Note: the PDK is modified. The flow below ran on IHP SG13G2 with a modified .lib file, in which the cells' delays, pin capacitances and power were randomly rescaled. The results are therefore not those of the original IHP SG13G2. The other PDK files (.lef, .gds, wire RC) are unchanged.

<file path="src/rtl/vga_pixel_fetch.sv">
// Pixel fetch and output stage behind the VGA timing generator.
// Two-stage pipeline aligning frame-buffer data with delayed sync/blank.
module vga_pixel_fetch (
    input  logic        clk,
    input  logic        rst,
    input  logic [8:0]  h_cnt,
    input  logic [9:0]  v_cnt,
    input  logic        h_blank,
    input  logic        v_blank,
    input  logic        v_blank_begin,
    input  logic        v_blank_end,
    input  logic        h_sync,
    input  logic        v_sync,
    input  logic        disp_en,
    input  logic [7:0]  bg_color,
    input  logic        irq_ack,
    output logic [15:0] mem_addr,
    output logic        mem_rd,
    input  logic [7:0]  mem_data,
    output logic [2:0]  vga_r,
    output logic [2:0]  vga_g,
    output logic [1:0]  vga_b,
    output logic        vga_hs,
    output logic        vga_vs,
    output logic        irq,
    output logic        irq_ovf,
    output logic [7:0]  frame_cnt
);

    logic       hs1_q, vs1_q, blank1_q, en_q;
    logic       hs2_q, vs2_q;
    logic [7:0] rgb_q, rgb_d;
    logic       en_d;
    logic       irq_q, irq_d;
    logic       ovf_q, ovf_d;
    logic [7:0] fc_q, fc_d;

    // Each 256-wide macropixel row covers four scan lines.
    assign mem_addr = {v_cnt[9:2], h_cnt[7:0]};
    assign mem_rd   = ~h_blank & ~v_blank;

    always_comb begin
        en_d  = en_q;
        rgb_d = 8'h00;
        irq_d = irq_q;
        ovf_d = ovf_q;
        fc_d  = fc_q;
        if (v_blank_end) begin
            en_d = disp_en;
        end
        if (!blank1_q) begin
            rgb_d = en_q ? mem_data : bg_color;
        end
        if (irq_ack) begin
            irq_d = 1'b0;
        end
        if (irq_ack && !v_blank_begin) begin
            ovf_d = 1'b0;
        end
        if (v_blank_begin) begin
            irq_d = 1'b1;
            fc_d  = fc_q + 8'd1;
        end
        if (v_blank_begin && irq_q) begin
            ovf_d = 1'b1;
        end
    end

    always_ff @(posedge clk) begin
        if (rst) begin
            hs1_q    <= 1'b1;
            vs1_q    <= 1'b1;
            blank1_q <= 1'b1;
            en_q     <= 1'b0;
            hs2_q    <= 1'b1;
            vs2_q    <= 1'b1;
            rgb_q    <= 8'h00;
            irq_q    <= 1'b0;
            ovf_q    <= 1'b0;
            fc_q     <= 8'h00;
        end else begin
            hs1_q    <= h_sync;
            vs1_q    <= v_sync;
            blank1_q <= h_blank | v_blank;
            en_q     <= en_d;
            hs2_q    <= hs1_q;
            vs2_q    <= vs1_q;
            rgb_q    <= rgb_d;
            irq_q    <= irq_d;
            ovf_q    <= ovf_d;
            fc_q     <= fc_d;
        end
    end

    assign vga_r     = rgb_q[7:5];
    assign vga_g     = rgb_q[4:2];
    assign vga_b     = rgb_q[1:0];
    assign vga_hs    = hs2_q;
    assign vga_vs    = vs2_q;
    assign irq       = irq_q;
    assign irq_ovf   = ovf_q;
    assign frame_cnt = fc_q;

endmodule
</file>
<file path="config.mk">
export PLATFORM = ihp-sg13g2
export DESIGN_NAME = vga_pixel_fetch
export DESIGN_NICKNAME = d
export VERILOG_FILES = /design/src/rtl/vga_pixel_fetch.sv
export SDC_FILE = /design/constraint.sdc
export NUM_CORES = 1
export LEC_CHECK = 0
export ABC_AREA = 0
export BUFFER_PORTS_ARGS = -buffer_cell sg13g2_buf_2
export CAP_MARGIN = 20
export CORE_MARGIN = 20
export CORE_UTILIZATION = 46
export DETAILED_ROUTE_END_ITERATION = 16
export GPL_TIMING_DRIVEN = 1
export LIB_FILES = /design/modified/sg13g2_stdcell_typ_1p20V_25C.lib
export PLACE_DENSITY_LB_ADDON = 0.15
export SETUP_SLACK_MARGIN = 0.4
export SLEW_MARGIN = 20
export SYNTH_ARGS = -nofsm -noshare
export SYNTH_HDL_FRONTEND = slang
export SYNTH_SLANG_ARGS = --single-unit
</file>
<file path="constraint.sdc">
create_clock -name clk -period 1.3 [get_ports clk]
set_input_delay 0.26 -clock clk [delete_from_list [all_inputs] [get_ports clk]]
set_output_delay 0.26 -clock clk [all_outputs]
set_load 0.01 [all_outputs]
</file>
<file path="ihp-sg13g2_excerpts/config.mk">
# Some lines of ihp-sg13g2/config.mk
# The design's config.mk overrides what is set with ?=.
export DONT_USE_CELLS += \
sg13g2_lgcp_1 \
sg13g2_sighold \
sg13g2_slgcp_1 \
sg13g2_dfrbp_2
export CORE_MARGIN ?= 17.5
export PLACE_DENSITY ?= 0.65
export MIN_ROUTING_LAYER    ?= Metal2
export MAX_ROUTING_LAYER    ?= Metal5
</file>
<file path="ihp-sg13g2_excerpts/tech.lef">
# Some lines of ihp-sg13g2/lef/sg13g2_tech.lef
LAYER Metal1
  TYPE ROUTING ;
  DIRECTION HORIZONTAL ;
  PITCH 0.42 ;
  WIDTH 0.16 ;
END Metal1
LAYER Metal2
  TYPE ROUTING ;
  DIRECTION VERTICAL ;
  PITCH 0.48 ;
  WIDTH 0.20 ;
END Metal2
LAYER Metal3
  TYPE ROUTING ;
  DIRECTION HORIZONTAL ;
  PITCH 0.42 ;
  WIDTH 0.20 ;
END Metal3
LAYER Metal4
  TYPE ROUTING ;
  DIRECTION VERTICAL ;
  PITCH 0.48 ;
  WIDTH 0.20 ;
END Metal4
LAYER Metal5
  TYPE ROUTING ;
  DIRECTION HORIZONTAL ;
  PITCH 0.42 ;
  WIDTH 0.20 ;
END Metal5
# Some lines of ihp-sg13g2/lef/sg13g2_stdcell.lef
SITE CoreSite
  CLASS CORE ;
  SIZE 0.48 BY 3.78 ;
END CoreSite
</file>
<file path="ihp-sg13g2_excerpts/setRC.tcl">
# Some lines of ihp-sg13g2/setRC.tcl
# Resistance in kohm and capacitance in pF, per um of wire. Final timing uses extracted values instead.
set_layer_rc -layer Metal2 -resistance 2.53519E-03 -capacitance 1.69121E-04
set_layer_rc -layer Metal3 -resistance 1.54329E-03 -capacitance 1.82832E-04
set_layer_rc -layer Metal4 -resistance 6.31424E-04 -capacitance 1.66454E-04
set_layer_rc -layer Metal5 -resistance 6.84051E-04 -capacitance 8.57431E-05
set_wire_rc -signal -resistance 2.07259E-03 -capacitance 1.73072E-04
set_wire_rc -clock -resistance 2.48603E-03 -capacitance 1.44812E-04
</file>
<file path="ihp-sg13g2_excerpts/modified/cells.lib">
/* modified .lib (not the original values) */
/* Excerpt of the modified library that the flow read. It holds, for a selection of cell families,
   the type with the most instances after synthesis (run 1). It also covers part of the worst setup
   path after synthesis (run 1). Delay tables are given for some arcs of that path, cut to the rows
   and columns near its slews and loads. The other tables are samples, cut to their first index
   points. Other cells, attributes and tables are omitted. */
/* /design/modified/sg13g2_stdcell_typ_1p20V_25C.lib (modified) */
library (sg13g2_stdcell_typ_1p20V_25C) {
  delay_model : table_lookup;
  capacitive_load_unit (1,pf);
  leakage_power_unit : "1pW";
  time_unit : "1ns";
  voltage_unit : "1V";
  nom_voltage : 1.2;
  power_lut_template (POWER_7x7ds1) {
    variable_1 : input_transition_time;
    variable_2 : total_output_net_capacitance;
  }
  lu_table_template (TIMING_DELAY_7x7ds1) {
    variable_1 : input_net_transition;
    variable_2 : total_output_net_capacitance;
  }
  power_lut_template (passive_POWER_7x1ds1) {
    variable_1 : input_transition_time;
  }
  cell (sg13g2_a21oi_1) {
    area : 9.072;
    cell_leakage_power : 61.8176;
    pin (Y) {
      direction : "output";
      function : "!((A1*A2)+B1)";
      internal_power () {
        related_pin : "B1";
        rise_power (POWER_7x7ds1) {
          index_1 ("0.0186, 0.0966");
          index_2 ("0.001, 0.0234, 0.039");
          values ( \
            "0.00220478, 0.00264468, 0.0026041", \
            "0.00214634, 0.00240001, 0.00244723" \
          );
        }
      }
    }
    pin (A1) {
      direction : "input";
      capacitance : 0.00256183;
    }
    pin (A2) {
      direction : "input";
      capacitance : 0.00259207;
    }
    pin (B1) {
      direction : "input";
      capacitance : 0.00244655;
    }
  }
  cell (sg13g2_a21oi_2) {
    area : 14.5152;
    pin (Y) {
      direction : "output";
      function : "!((A1*A2)+B1)";
      timing () {
        related_pin : "A2";
        timing_sense : negative_unate;
        timing_type : combinational;
        cell_rise (TIMING_DELAY_7x7ds1) {
          index_1 ("0.0186, 0.0966, 0.174");
          index_2 ("0.001, 0.0468, 0.078");
          values ( \
            "0.0423262, 0.15415, 0.229124", \
            "0.0651953, 0.18165, 0.25673", \
            "0.0784641, 0.204754, 0.280601" \
          );
        }
      }
    }
    pin (A1) {
      direction : "input";
      capacitance : 0.00494108;
    }
    pin (A2) {
      direction : "input";
      capacitance : 0.00516824;
    }
    pin (B1) {
      direction : "input";
      capacitance : 0.00479409;
    }
  }
  cell (sg13g2_buf_1) {
    area : 7.2576;
    cell_leakage_power : 86.0473;
    pin (X) {
      direction : "output";
      function : "A";
      internal_power () {
        related_pin : "A";
        rise_power (POWER_7x7ds1) {
          index_1 ("0.0186, 0.0966, 0.174");
          index_2 ("0.001, 0.0234");
          values ( \
            "0.00400009, 0.00428709", \
            "0.00381013, 0.00404538", \
            "0.00383673, 0.0040093" \
          );
        }
      }
    }
    pin (A) {
      direction : "input";
      capacitance : 0.00199178;
    }
  }
  cell (sg13g2_buf_4) {
    area : 14.5152;
    pin (X) {
      direction : "output";
      function : "A";
      timing () {
        related_pin : "A";
        timing_sense : positive_unate;
        timing_type : combinational;
        cell_fall (TIMING_DELAY_7x7ds1) {
          index_1 ("0.0186, 0.0966");
          index_2 ("0.001, 0.0936");
          values ( \
            "0.0568246, 0.115248", \
            "0.090859, 0.1502" \
          );
        }
      }
    }
    pin (A) {
      direction : "input";
      capacitance : 0.00325789;
    }
  }
  cell (sg13g2_dfrbpq_1) {
    area : 48.9888;
    cell_leakage_power : 245.048;
    pin (Q) {
      direction : "output";
      function : "IQ";
      timing () {
        related_pin : "CLK";
        timing_sense : non_unate;
        timing_type : rising_edge;
        cell_rise (TIMING_DELAY_7x7ds1) {
          index_1 ("0.0186, 0.0966");
          index_2 ("0.001, 0.0234");
          values ( \
            "0.121923, 0.172814", \
            "0.151229, 0.202568" \
          );
        }
      }
    }
    pin (CLK) {
      direction : "input";
      capacitance : 0.00288047;
      internal_power () {
        rise_power (passive_POWER_7x1ds1) {
          index_1 ("0.0186, 0.0966");
          values ( \
            "0.0079537, 0.00767556" \
          );
        }
      }
    }
    pin (D) {
      direction : "input";
      capacitance : 0.0014764;
    }
    pin (RESET_B) {
      direction : "input";
      capacitance : 0.00529013;
    }
    ff (IQ,IQN) {
      clear : "RESET_B'";
      clocked_on : "CLK";
      next_state : "D";
    }
  }
  cell (sg13g2_inv_1) {
    area : 5.4432;
    cell_leakage_power : 36.5419;
    pin (Y) {
      direction : "output";
      function : "!(A)";
      timing () {
        related_pin : "A";
        timing_sense : negative_unate;
        timing_type : combinational;
        cell_rise (TIMING_DELAY_7x7ds1) {
          index_1 ("0.0186, 0.0966");
          index_2 ("0.001, 0.0234");
          values ( \
            "0.0156292, 0.0645216", \
            "0.0302734, 0.096808" \
          );
        }
      }
    }
    pin (A) {
      direction : "input";
      capacitance : 0.00243733;
    }
  }
  cell (sg13g2_nand2_1) {
    area : 7.2576;
    cell_leakage_power : 64.9965;
    pin (Y) {
      direction : "output";
      function : "!(A*B)";
    }
    pin (A) {
      direction : "input";
      capacitance : 0.00294365;
    }
    pin (B) {
      direction : "input";
      capacitance : 0.00303768;
    }
  }
  cell (sg13g2_nand4_1) {
    area : 10.8864;
    pin (Y) {
      direction : "output";
      function : "!(A*B*C*D)";
      timing () {
        related_pin : "B";
        timing_sense : negative_unate;
        timing_type : combinational;
        cell_fall (TIMING_DELAY_7x7ds1) {
          index_1 ("0.0186, 0.0966");
          index_2 ("0.001, 0.0234");
          values ( \
            "0.0591153, 0.206834", \
            "0.0805967, 0.233417" \
          );
        }
      }
    }
    pin (A) {
      direction : "input";
      capacitance : 0.00292845;
    }
    pin (B) {
      direction : "input";
      capacitance : 0.00307055;
    }
    pin (C) {
      direction : "input";
      capacitance : 0.00308965;
    }
    pin (D) {
      direction : "input";
      capacitance : 0.00305933;
    }
  }
  cell (sg13g2_nor2_1) {
    area : 7.2576;
    cell_leakage_power : 63.8511;
    pin (Y) {
      direction : "output";
      function : "!(A+B)";
      timing () {
        related_pin : "A";
        timing_sense : negative_unate;
        timing_type : combinational;
        cell_rise (TIMING_DELAY_7x7ds1) {
          index_1 ("0.0186, 0.0966, 0.174");
          index_2 ("0.001, 0.0234, 0.039");
          values ( \
            "0.030622, 0.126229, 0.191768", \
            "0.0478957, 0.148949, 0.214708", \
            "0.0572816, 0.168773, 0.235371" \
          );
        }
      }
    }
    pin (A) {
      direction : "input";
      capacitance : 0.00361841;
    }
    pin (B) {
      direction : "input";
      capacitance : 0.00347368;
    }
  }
  cell (sg13g2_o21ai_1) {
    area : 9.072;
    cell_leakage_power : 56.988;
    pin (Y) {
      direction : "output";
      function : "!((A1+A2)*B1)";
      timing () {
        related_pin : "A1";
        timing_sense : negative_unate;
        timing_type : combinational;
        cell_rise (TIMING_DELAY_7x7ds1) {
          index_1 ("0.0186, 0.0966, 0.174");
          index_2 ("0.001, 0.0234, 0.039");
          values ( \
            "0.0608258, 0.203501, 0.301195", \
            "0.086767, 0.232989, 0.330942", \
            "0.103634, 0.258226, 0.356537" \
          );
        }
      }
    }
    pin (A1) {
      direction : "input";
      capacitance : 0.00286582;
    }
    pin (A2) {
      direction : "input";
      capacitance : 0.00283951;
    }
    pin (B1) {
      direction : "input";
      capacitance : 0.00272819;
    }
  }
  cell (sg13g2_or2_1) {
    area : 9.072;
    cell_leakage_power : 87.3202;
    pin (X) {
      direction : "output";
      function : "(A+B)";
    }
    pin (A) {
      direction : "input";
      capacitance : 0.00239469;
    }
    pin (B) {
      direction : "input";
      capacitance : 0.00222821;
    }
  }
  cell (sg13g2_or3_1) {
    area : 12.7008;
    pin (X) {
      direction : "output";
      function : "(A+B+C)";
      timing () {
        related_pin : "B";
        timing_sense : positive_unate;
        timing_type : combinational;
        cell_fall (TIMING_DELAY_7x7ds1) {
          index_1 ("0.0186, 0.0966, 0.174");
          index_2 ("0.001, 0.0234");
          values ( \
            "0.120421, 0.190908", \
            "0.146896, 0.217635", \
            "0.166539, 0.238766" \
          );
        }
      }
    }
    pin (A) {
      direction : "input";
      capacitance : 0.0025164;
    }
    pin (B) {
      direction : "input";
      capacitance : 0.0024518;
    }
    pin (C) {
      direction : "input";
      capacitance : 0.00233099;
    }
  }
  cell (sg13g2_tiehi) {
    area : 7.2576;
    cell_leakage_power : 31.3557;
    pin (L_HI) {
      direction : "output";
      function : "1";
    }
  }
  cell (sg13g2_xnor2_1) {
    area : 14.5152;
    cell_leakage_power : 136.337;
    pin (Y) {
      direction : "output";
      function : "!(A^B)";
      timing () {
        related_pin : "A";
        timing_sense : non_unate;
        timing_type : combinational;
        cell_rise (TIMING_DELAY_7x7ds1) {
          index_1 ("0.0186, 0.0966, 0.174");
          index_2 ("0.001, 0.0234");
          values ( \
            "0.0299179, 0.102528", \
            "0.0450658, 0.120221", \
            "0.054476, 0.135502" \
          );
        }
      }
    }
    pin (A) {
      direction : "input";
      capacitance : 0.00500339;
    }
    pin (B) {
      direction : "input";
      capacitance : 0.0045286;
    }
  }
}
</file>
The following results are with the modified .lib, not the original.
Yosys cells after proc, flatten, opt, wreduce, memory -nomap -nowiden
Cells that the tools add are included.
Operators by class
  add/sub/neg operators: 1
  multipliers: 0
  div/mod/pow operators: 0
  $lt $le $gt $ge: 0
  eq/ne operators: 0
  shifts and indexed selects: 0
  mux-type cells: 5
  bitwise gates (word level): 4
  reductions and logical operators: 6
Operators by type and width (count)
  8-bit by 1-bit adder with 8-bit output, second input constant: 1
  8-bit 2-to-1 mux: 1
  1-bit 2-to-1 mux: 4
  2-bit nonzero test: 2
  1-bit logical AND: 2
  1-bit NOT: 2
  2-bit OR reduction: 1
  1-bit AND: 1
  1-bit zero test: 1
  1-bit bitwise OR: 1
Storage, ports and cells
  register bits: 24
  latch bits: 0
  memory bits (writable): 0
  memory bits (read-only): 0
  bits of input ports: 45
  output and inout bits: 37
  logic and storage cells: 26
  memories: 0

Depth between registers and ports, before layout
Gate-level depths: netlist (run 1).
  depth in word-level cells: 4
  depth in mapped cells: 4

Worst setup path after synthesis (run 1)
No wires, ideal clock.
  path type: in2reg
  start point: in v_blank_begin
  end point: reg fc_q[7], in the netlist frame_cnt[7]
  library setup time: 0.093 ns
  arrival time: 0.609 ns
  slack: 0.599 ns
  cell stages on the path: 4
  buffers on the path: 1
  cell sequence: nand4_1 -> buf_4 -> or3_1 -> a21oi_2
RTL lines
  start: declaration: RTL line 10  | input logic v_blank_begin,
  end signal: assignment: RTL line 80  | fc_q <= 8'h00;
  end signal: assignment: RTL line 91  | fc_q <= fc_d;
  end: declaration: RTL line 36  | logic [7:0] fc_q, fc_d;

Final worst setup path (run 1)
  start point: reg fc_q[1], in the netlist frame_cnt[1]
  end point: reg fc_q[6], in the netlist frame_cnt[6]
Between the ends
  longest elaborated chain between the ends: 1
Ends and longest elaborated chain
  8-bit by 1-bit adder with 8-bit output: RTL line 62  | fc_d = fc_q + 8'd1;
Every way passes these cells.
A chain may end at the register's enable or synchronous reset.

The excerpt's cells in the synthesized netlist (run 1)
Cells by type
  dfrbpq_1: count 24, area 1175.7 um^2
  buf_1: count 18, area 130.6 um^2
  a21oi_1: count 14, area 127.0 um^2
  nand2_1: count 12, area 87.1 um^2
  nor2_1: count 6, area 43.5 um^2
  o21ai_1: count 5, area 45.4 um^2
  or2_1: count 5, area 45.4 um^2
  or3_1: count 4, area 50.8 um^2
  xnor2_1: count 2, area 29.0 um^2
  nand4_1: count 2, area 21.8 um^2
  inv_1: count 2, area 10.9 um^2
  a21oi_2: count 1, area 14.5 um^2
  buf_4: count 1, area 14.5 um^2
  tiehi: count 1, area 7.3 um^2
  other types (4): count 17, area 165.1 um^2
  total: count 114, area 1968.6 um^2

Slew, load and delay along the worst setup path after synthesis (run 1)
No wires, ideal clock.
Launch
  path type: in2reg
  arrival at the input port: 0.2600 ns
Arc by arc
  nand4_1: pins B->Y, transitions rise->fall, slew at the input 0.0000 ns, load capacitance 0.0031 pF, cell delay 0.0679 ns
  buf_4: pins A->X, transitions fall->fall, slew at the input 0.0678 ns, load capacitance 0.0250 pF, cell delay 0.0936 ns
  or3_1: pins B->X, transitions fall->fall, slew at the input 0.0321 ns, load capacitance 0.0051 pF, cell delay 0.1379 ns
  a21oi_2: pins A2->Y, transitions fall->rise, slew at the input 0.0385 ns, load capacitance 0.0015 pF, cell delay 0.0493 ns
End of the path
  arrival time: 0.6087 ns
  required time: 1.2073 ns
  slack: 0.5986 ns

The following results are with the modified .lib, not the original.
==> results.yml, run 1 <==
flow_run:
  drv_cap: 0
timing:
  fmax_mhz: 1220
  clock_skew_ps: 0.366
  min_period_over_period_pct: 62.8
  slew_headroom_pct: 88.1
  finalSetupViolations: 0
  setup_tns_ps: 0
  period_minus_slack_ps: 817
  slew_viol_final: 0
  tightest_slew_ps: 299
  finalHoldViolCount: 0
  drv_fanout: 0
  rsz0062_at_grt: "no"
routing:
  topRoutingLayerUsed: "Metal4"
  drt_iter0_drc: 33
  routedWlPerCell_um: 21.4
  vias_per_cell: 4.81
  wl_metal2_um: 2020
  detail_route.drc_violations: 0
  drt_first_pass_iters: 4
  routed_wl_um: 3660
  wl_metal3_um: 1560
  dr_wl_metal4_um: 87
  vias: 823
  antenna_left: 0
clock_tree:
  clk_latency_ps: 170
  postCtsSetupBuffers: 0
  cts-root-buf: "buf_2"
  cts.repair.resized: 0
  clock_sinks: 24
  path_clk_slew_ps: 60
  cts_tree: "done"
  cts_buffer_depth: 2
  cts_hold_buf: 0
  cts-buffers-inserted: 5
  h-tree-depth: 2
floorplanning:
  die_w_um: 105
  core_sq_mm: 0.00392
  io_pins: 82
  rows: 16
  fp.dieH_um: 105
  initial_core_util_pct: 50.2
  dieArea_sq_mm: 0.0111
  taps: 0
global_routing:
  antenna_found_initial: 0
  grt_overflow: 0
  grt_usage_pct: 4.93
  grt_max_degree: 9
  grt_pass1_vias: 879
  grt_pass1_wl_um: 5630
layout:
  insertedDiodeCount: 0
  regArea_sq_mm: 0.00118
  syn2layout_area_growth_pct: 25.1
  fillers: 211
  fin_util_pct: 62.8
  drive_above_1_share_pct: 30.4
  multiInputGateArea_sq_um: 602
  nets: 218
setup_path:
  critPathCaptureType: "register"
  worstPathRequired_ps: 1380
  worstSetupPathType: "register to register"
  cp_data_arrival_time_ps: 900
  worst-path-max-fanout: 8
  crit_path_start_kind: "register"
synth:
  synth_area_leader_cell: "dfrbpq_1"
  synth_most_common_cell: "dfrbpq_1"
  ys_types: 18
  synth_cells: 114
  yosysWarnings: 1
  yosysTopAreaCellShare_pct: 59.7
  synth_xor_area_share_pct: 2.95
  ys.flop_type: "dfrbpq_1"
  synth_compound_area_share_pct: 9.49
  synth_comb_area_leader: "simple AND/OR/NAND/NOR gates"
  netlist_area_sq_mm: 0.00197
  synth-simple-area-share_pct: 18.2
  synthMuxAreaShare_pct: 0
  ys_seq_area_share_pct: 59.7
  yosys-top-cells-count: "dfrbpq_1, buf_1, a21oi_1, nand2_1, nand2b_1"
  ys_seq_elements: 24
  avgSynthCellArea_sq_um: 17.3
  yosys-top-cells-area: "dfrbpq_1, buf_1, a21oi_1, nand2b_1, nand2_1"
pwr:
  ir_worst_vdd_v: 0.00217
  clock_power_share_pct: 19.6
  internal_power_w: 0.000814
  p_sw_w: 0.000193
  p_comb_share_pct: 7.9
  p_leak_nw: 58.0
  power_per_cell_area_mw_per_mm2: 409
  seqPwrFrac_pct: 72.5
  switching_share_pct: 19.2
placed_design:
  dp_hpwl_um: 3020
  gp_congestion: 0.510
  io_buffers: 46
min_path:
  min_path_type: "input port to register"
outcome:
  status: "finished clean"
## layer usage
layer / GRT usage [%] / vias to the layer above
Metal5: 0 / -
Metal4: 0.537 / 0
Metal3: 7.47 / 18
Metal2: 12.4 / 343
Metal1: - / 462
## power groups by stage
stage	registers, W	clock network (W)	logic, W
3_5_place_dp	0.000742	0	0.0000788
6_report	0.000730	0.000197	0.0000795
5_1_grt	0.000730	0.000234	0.0000901
4_1_cts	0.000730	0.000210	0.0000792
3_3_place_gp	0.000742	0	0.0000765
2_1_floorplan	0.000744	0	0.0000539
## through the flow
stage	instance area [sq um]	instances	setup slack, ps	hold WS (ps)	total power (W)
6_report	2460	171	483	222	0.00101
5_1_grt	2460	171	412	199	0.00105
4_1_cts	2460	171	478	213	0.00102
3_5_place_dp	2420	166	319	217	0.000821
3_3_place_gp	2420	166	363	217	0.000818
2_1_floorplan	2140	137	599	214	0.000798
## layout by cell type (no fill, tap or decap), types with 5 or more instances in the layout
cell type,count
buf_2,51
dfrbpq_1,24
tiehi,24
a21oi_1,14
nand2_1,12
nand2b_1,10
nor2_1,6
or2_1,5
o21ai_1,5
buf_1,5
## worst max-delay path, stage by stage (launching register included)
cell	delay [ps]
dfrbpq_1	180
nand4_1	280
or3_1	200
a21oi_1	70
## registers in the layout, summed over array words and instances, names as in the netlist
register / flops
irq: 1
irq_ovf: 1
rgb_q: 8
vga_hs: 1
frame_cnt: 8
blank1_q: 1
hs1_q: 1
vga_vs: 1
en_q: 1
vs1_q: 1
## worst paths after layout
path                                to                       from  cells past startpoint  slack, ps
max          frame_cnt[6]$_SDFFE_PP0P_  frame_cnt[1]$_SDFFE_PP0P_                      3        480
min                  en_q$_SDFFE_PP0P_                    disp_en                      3        220
max reg2reg  frame_cnt[6]$_SDFFE_PP0P_  frame_cnt[1]$_SDFFE_PP0P_                      3        480
min reg2reg          vga_hs$_SDFF_PP1_           hs1_q$_SDFF_PP1_                      1        230
## cells by family after synthesis
kind of cell,Yosys count
DFF,24
and+or+nand+nor,41
AOI/OAI and AO/OA,20
xor gates and xnor gates,4
other,1
buffers and inverters,24
## cell type report
class / count / share of cell area (%)
Clock buffer: 5 / 1.84
Inverter: 2 / 0.442
Multi-Input combinational cell: 65 / 24.5
Sequential cell: 24 / 47.8
Tie cell: 24 / 7.07
Timing Repair Buffer: 51 / 18.4
(Power assumes the default switching activity.)
==> inputs of run 2 (changes only) <==
- CORE_UTILIZATION: 46 -> 43
- clock period: 1.3 -> 0.85 ns (I/O delays scaled with it)
The following results are with the modified .lib, not the original.
==> results.yml, run 2 (synthesized netlist as in run 1, its figures left out) <==
setup_path:
  critPathCaptureType: "primary output"
  slowest_delay_ps: 160
  path_delay_family: "flip-flops"
  worst-path-max-fanout: 4
  worstSetupPathType: "register to primary output"
  crit_slowest_cell: "dfrbpq_2"
  worstPathRequired_ps: 680
  crit_path_start_kind: "register"
  path_cells: "buf_1 > buf_2"
  cp_num_buf_inv: 2
  cp_data_arrival_time_ps: 470
timing:
  drv_fanout: 0
  slew_headroom_pct: 93.6
  finalHoldViolCount: 0
  min_period_over_period_pct: 74.9
  clock_skew_ps: 8.51
  rsz0062_at_grt: "yes"
  finalSetupViolations: 0
  fmax_mhz: 1570
  period_minus_slack_ps: 637
  slew_viol_final: 0
  tightest_slew_ps: 160
  setup_tns_ps: 0
floorplanning:
  die_w_um: 108
  initial_core_util_pct: 45.6
  fp.dieH_um: 108
  rows: 17
  io_pins: 82
  taps: 0
  core_sq_mm: 0.00432
  dieArea_sq_mm: 0.0116
clock_tree:
  h-tree-depth: 2
  cts_hold_buf: 0
  cts_buffer_depth: 2
  cts_tree: "done"
  clock_sinks: 24
  cts-buffers-inserted: 5
  path_clk_slew_ps: 70
  cts-root-buf: "buf_2"
  clk_latency_ps: 180
routing:
  routed_wl_um: 4250
  routedWlPerCell_um: 21.8
  drt_first_pass_iters: 4
  vias_per_cell: 4.65
  drt_iter0_drc: 51
  detail_route.drc_violations: 0
  vias: 907
  antenna_left: 0
layout:
  multiInputGateArea_sq_um: 657
  insertedDiodeCount: 0
  syn2layout_area_growth_pct: 46.9
  drive_above_1_share_pct: 40.0
  final_cell_mix: "buf_2, tiehi, buf_1, dfrbpq_1, nand2_1"
  regArea_sq_mm: 0.00119
  fillers: 233
  final_common_cell: "buf_2"
  nets: 239
  final_area_sq_mm: 0.00289
global_routing:
  grt_pass1_vias: 929
  grt_overflow: 0
  grt_max_degree: 9
  grt_pass1_wl_um: 6150
  grt_usage_pct: 5.16
  antenna_found_initial: 0
placed_design:
  placed_cell_area_sq_mm: 0.00247
  dp_hpwl_um: 2950
  gp_congestion: 0.507
  io_buffers: 46
pwr:
  p_leak_nw: 62.6
  ir_worst_vdd_v: 0.00618
  power_per_cell_area_mw_per_mm2: 565
flow_run:
  drv_cap: 0
outcome:
  status: "finished clean"
min_path:
  min_path_type: "input port to register"
[run 2: cell count changes in the layout (fill, tap and decap cells not counted), sizes merged]
cell,previous run,this run
buf,56,80
[run 2: worst register-to-register path: stages (launching register included)]
cell and delay, ps:
dfrbpq_2 160, nand4_1 80, buf_2 110, or3_1 130, a21oi_1 70
[run 2: metrics by stage]
stage	setup slack, ps	total power, W	std cells	hold slack, ps	utilization, %
floorplan	256	0.00124	137	214	-
global placement	92.7	0.00126	167	217	57.3
detailed placement	78.5	0.00126	167	220	57.3
CTS	213	0.00163	192	108	64.8
global route	138	0.00170	195	99.1	67.0
finish	213	0.00163	195	115	67.0
[run 2: layout make-up]
class | count | area share (%)
Timing Repair Buffer | 72 | 27.4
Inverter | 2 | 0.376
Tie cell | 24 | 6.02
Multi-Input combinational cell | 65 | 22.7
Sequential cell | 24 | 41.2
Clock buffer | 8 | 2.32
[run 2: worst paths after layout]
path                             startpoint  slack (ps)                   endpoint  cells past startpoint
setup / recovery  frame_cnt[1]$_SDFFE_PP0P_         210               frame_cnt[1]                      2
hold / removal                          rst         110  frame_cnt[7]$_SDFFE_PP0P_                      2
setup reg to reg  frame_cnt[1]$_SDFFE_PP0P_         220  frame_cnt[5]$_SDFFE_PP0P_                      4
hold reg to reg            vs1_q$_SDFF_PP1_         240          vga_vs$_SDFF_PP1_                      1
[run 2: layer usage]
layer | wire (um) | GRT usage (%) | up-vias | part of all wire, %
Metal1 | - | - | 509 | -
Metal2 | 2560 | 14.5 | 370 | 60
Metal3 | 1550 | 6.70 | 28 | 36
Metal4 | 139 | 0.517 | 0 | 3.3
Metal5 | 0 | 0 | - | 0
[run 2: where the power goes]
| part | total (W) | internal (W) | switching, W |
|---|---|---|---|
| Combinational | 0.000168 | 0.0000877 | 0.0000799 |
| Clock | 0.000349 | 0.000110 | 0.000239 |
| Sequential | 0.00112 | 0.00111 | 0.0000118 |
| Total | 0.00163 | 0.00130 | 0.000330 |
[run 2: what timing repair did]
| action | in CTS | in global routing |
|---|---|---|
| setup endpoints to repair | 34 | 39 |
| setup buffers | 17 | 3 |
| gates resized for setup | 19 | 8 |
| pin swaps | 6 | 2 |
==> inputs of run 3 (changes only) <==
- clock period: 0.85 -> 0.8 ns (I/O delays scaled with it)
The following results are with the modified .lib, not the original.
==> results.yml, run 3 (synthesized netlist as in run 1, its figures left out) <==
pwr:
  seqPwrFrac_pct: 67.1
  p_leak_nw: 62.1
  switching_share_pct: 20.7
  clock_power_share_pct: 21.2
  p_sw_w: 0.000366
  p_comb_share_pct: 11.7
  power_per_cell_area_mw_per_mm2: 579
  internal_power_w: 0.00140
  ir_worst_vdd_v: 0.00234
clock_tree:
  path_clk_slew_ps: 60
  cts-root-buf: "buf_2"
  cts_buffer_depth: 2
  cts_tree: "done"
  cts-buffers-inserted: 5
  clk_latency_ps: 190
  cts_hold_buf: 0
  h-tree-depth: 2
  clock_sinks: 24
floorplanning:
  initial_core_util_pct: 45.6
  fp.dieH_um: 108
  io_pins: 82
  taps: 0
  dieArea_sq_mm: 0.0116
  die_w_um: 108
  core_sq_mm: 0.00432
  rows: 17
setup_path:
  worst-path-max-fanout: 8
  worstPathRequired_ps: 890
  crit_path_start_kind: "register"
  reg2reg_to: "frame_cnt[4]$_SDFFE_PP0P_"
  path_cells: "nand4_1 > buf_2 > or3_1 > a21oi_1"
  crit_slowest_cell: "dfrbpq_2"
  path_delay_family: "simple AND/OR/NAND/NOR gates"
  rr_worst_depth: 4
  cp_num_buf_inv: 1
  cp_data_arrival_time_ps: 790
  worstSetupPathType: "register to register"
  reg2reg_setup_slack_ps: 100
  reg2reg_from: "frame_cnt[2]$_SDFFE_PP0P_"
  critPathCaptureType: "register"
  slowest_delay_ps: 160
routing:
  vias_per_cell: 4.74
  dr_wl_metal4_um: 109
  wl_metal2_um: 3000
  antenna_left: 0
  detail_route.drc_violations: 0
  drt_iter0_drc: 46
  routed_wl_um: 5080
  drt_first_pass_iters: 4
  wl_metal3_um: 1970
  routedWlPerCell_um: 25.4
  vias: 947
layout:
  drive_above_1_share_pct: 44.0
  syn2layout_area_growth_pct: 55.3
  final_common_cell: "buf_2"
  fin_util_pct: 70.8
  fillers: 213
  final_cell_mix: "buf_2, buf_1, tiehi, dfrbpq_1, buf_8"
  insertedDiodeCount: 0
  nets: 244
timing:
  clock_skew_ps: 9.64
  finalSetupViolations: 0
  finalHoldViolCount: 0
  rsz0062_at_grt: "yes"
  tightest_slew_ps: 210
  setup_tns_ps: 0
  slew_viol_final: 0
  fmax_mhz: 1430
  min_period_over_period_pct: 87.5
  period_minus_slack_ps: 700
  drv_fanout: 0
  slew_headroom_pct: 91.6
min_path:
  min_path_type: "input port to register"
  holdPathEnd: "frame_cnt[5]$_SDFFE_PP0P_"
  hold_depth: 2
  worstHoldStart: "rst"
global_routing:
  grt_pass1_wl_um: 7320
  grt_overflow: 0
  antenna_found_initial: 0
  grt_usage_pct: 6.31
  grt_max_degree: 9
  grt_pass1_vias: 964
placed_design:
  gp_congestion: 0.554
  dp_hpwl_um: 3780
  io_buffers: 46
outcome:
  status: "finished clean"
flow_run:
  drv_cap: 0
[run 3: cell types whose count changed in the layout (fill, tap and decap cells not counted)]
cell and delta:
buf_2 -6, buf_8 +6, nor2_1 -4, nor2_2 +4
buf_1 +3, buf_4 +2, dfrbpq_1 -2, dfrbpq_2 +2
a21oi_1 -1, a21oi_2 +1, nand2_1 -1, nand2_2 +1
[run 3: power groups by stage]
stage / logic, W / registers [W] / clock network (W)
after floorplan: 0.000122 / 0.00121 / 0
after global placement: 0.000137 / 0.00121 / 0
after detailed placement: 0.000141 / 0.00121 / 0
after CTS: 0.000182 / 0.00119 / 0.000386
after global routing: 0.000226 / 0.00119 / 0.000438
final: 0.000206 / 0.00119 / 0.000376
[run 3: final cells by class]
cell class | instances | area, sq um | area share (%)
clock buffer | 8 | 67.1 | 2.20
inverter | 2 | 10.9 | 0.356
multi-input combinational | 65 | 680 | 22.3
sequential | 24 | 1200 | 39.1
tie | 24 | 174 | 5.70
timing repair buffer | 77 | 929 | 30.4
[run 3: timing repair]
item	4_1_cts	5_1_grt
setup buffers	20	5
setup endpoints to repair	39	40
resized for setup	21	14
pin swaps	4	4
[run 3: how the worst max path moves through the flow]
| stage | start | slack [ps] | depth (start not counted) | to |
|---|---|---|---|---|
| after floorplan | v_blank_begin | 210 | 4 | frame_cnt[7]$_SDFFE_PP0P_ |
| after global placement | v_blank_begin | 90 | 5 | frame_cnt[4]$_SDFFE_PP0P_ |
| after detailed placement | v_blank_begin | 70 | 5 | frame_cnt[7]$_SDFFE_PP0P_ |
| after CTS | frame_cnt[0]$_SDFFE_PP0P_ | 110 | 4 | frame_cnt[7]$_SDFFE_PP0P_ |
| after global routing | frame_cnt[2]$_SDFFE_PP0P_ | 60 | 3 | frame_cnt[2] |
| final | frame_cnt[2]$_SDFFE_PP0P_ | 100 | 4 | frame_cnt[4]$_SDFFE_PP0P_ |
[run 3: metal layers]
layer	vias up	part of all wire, %	track usage (%)
Metal4	0	2.1	0
Metal5	-	0	0
Metal2	406	59	17.8
Metal1	518	-	-
Metal3	23	39	8.65
[run 3: metrics by stage]
step	power, W	hold WS (ps)	cell area [sq um]	worst slack, ps	std cells
global route	0.00185	92.2	3060	61.1	200
detailed placement	0.00135	218	2490	65.5	167
finish	0.00177	121	3060	99.8	200
floorplan	0.00133	214	2350	209	137
CTS	0.00175	113	2900	111	195
global placement	0.00134	216	2490	85.3	167
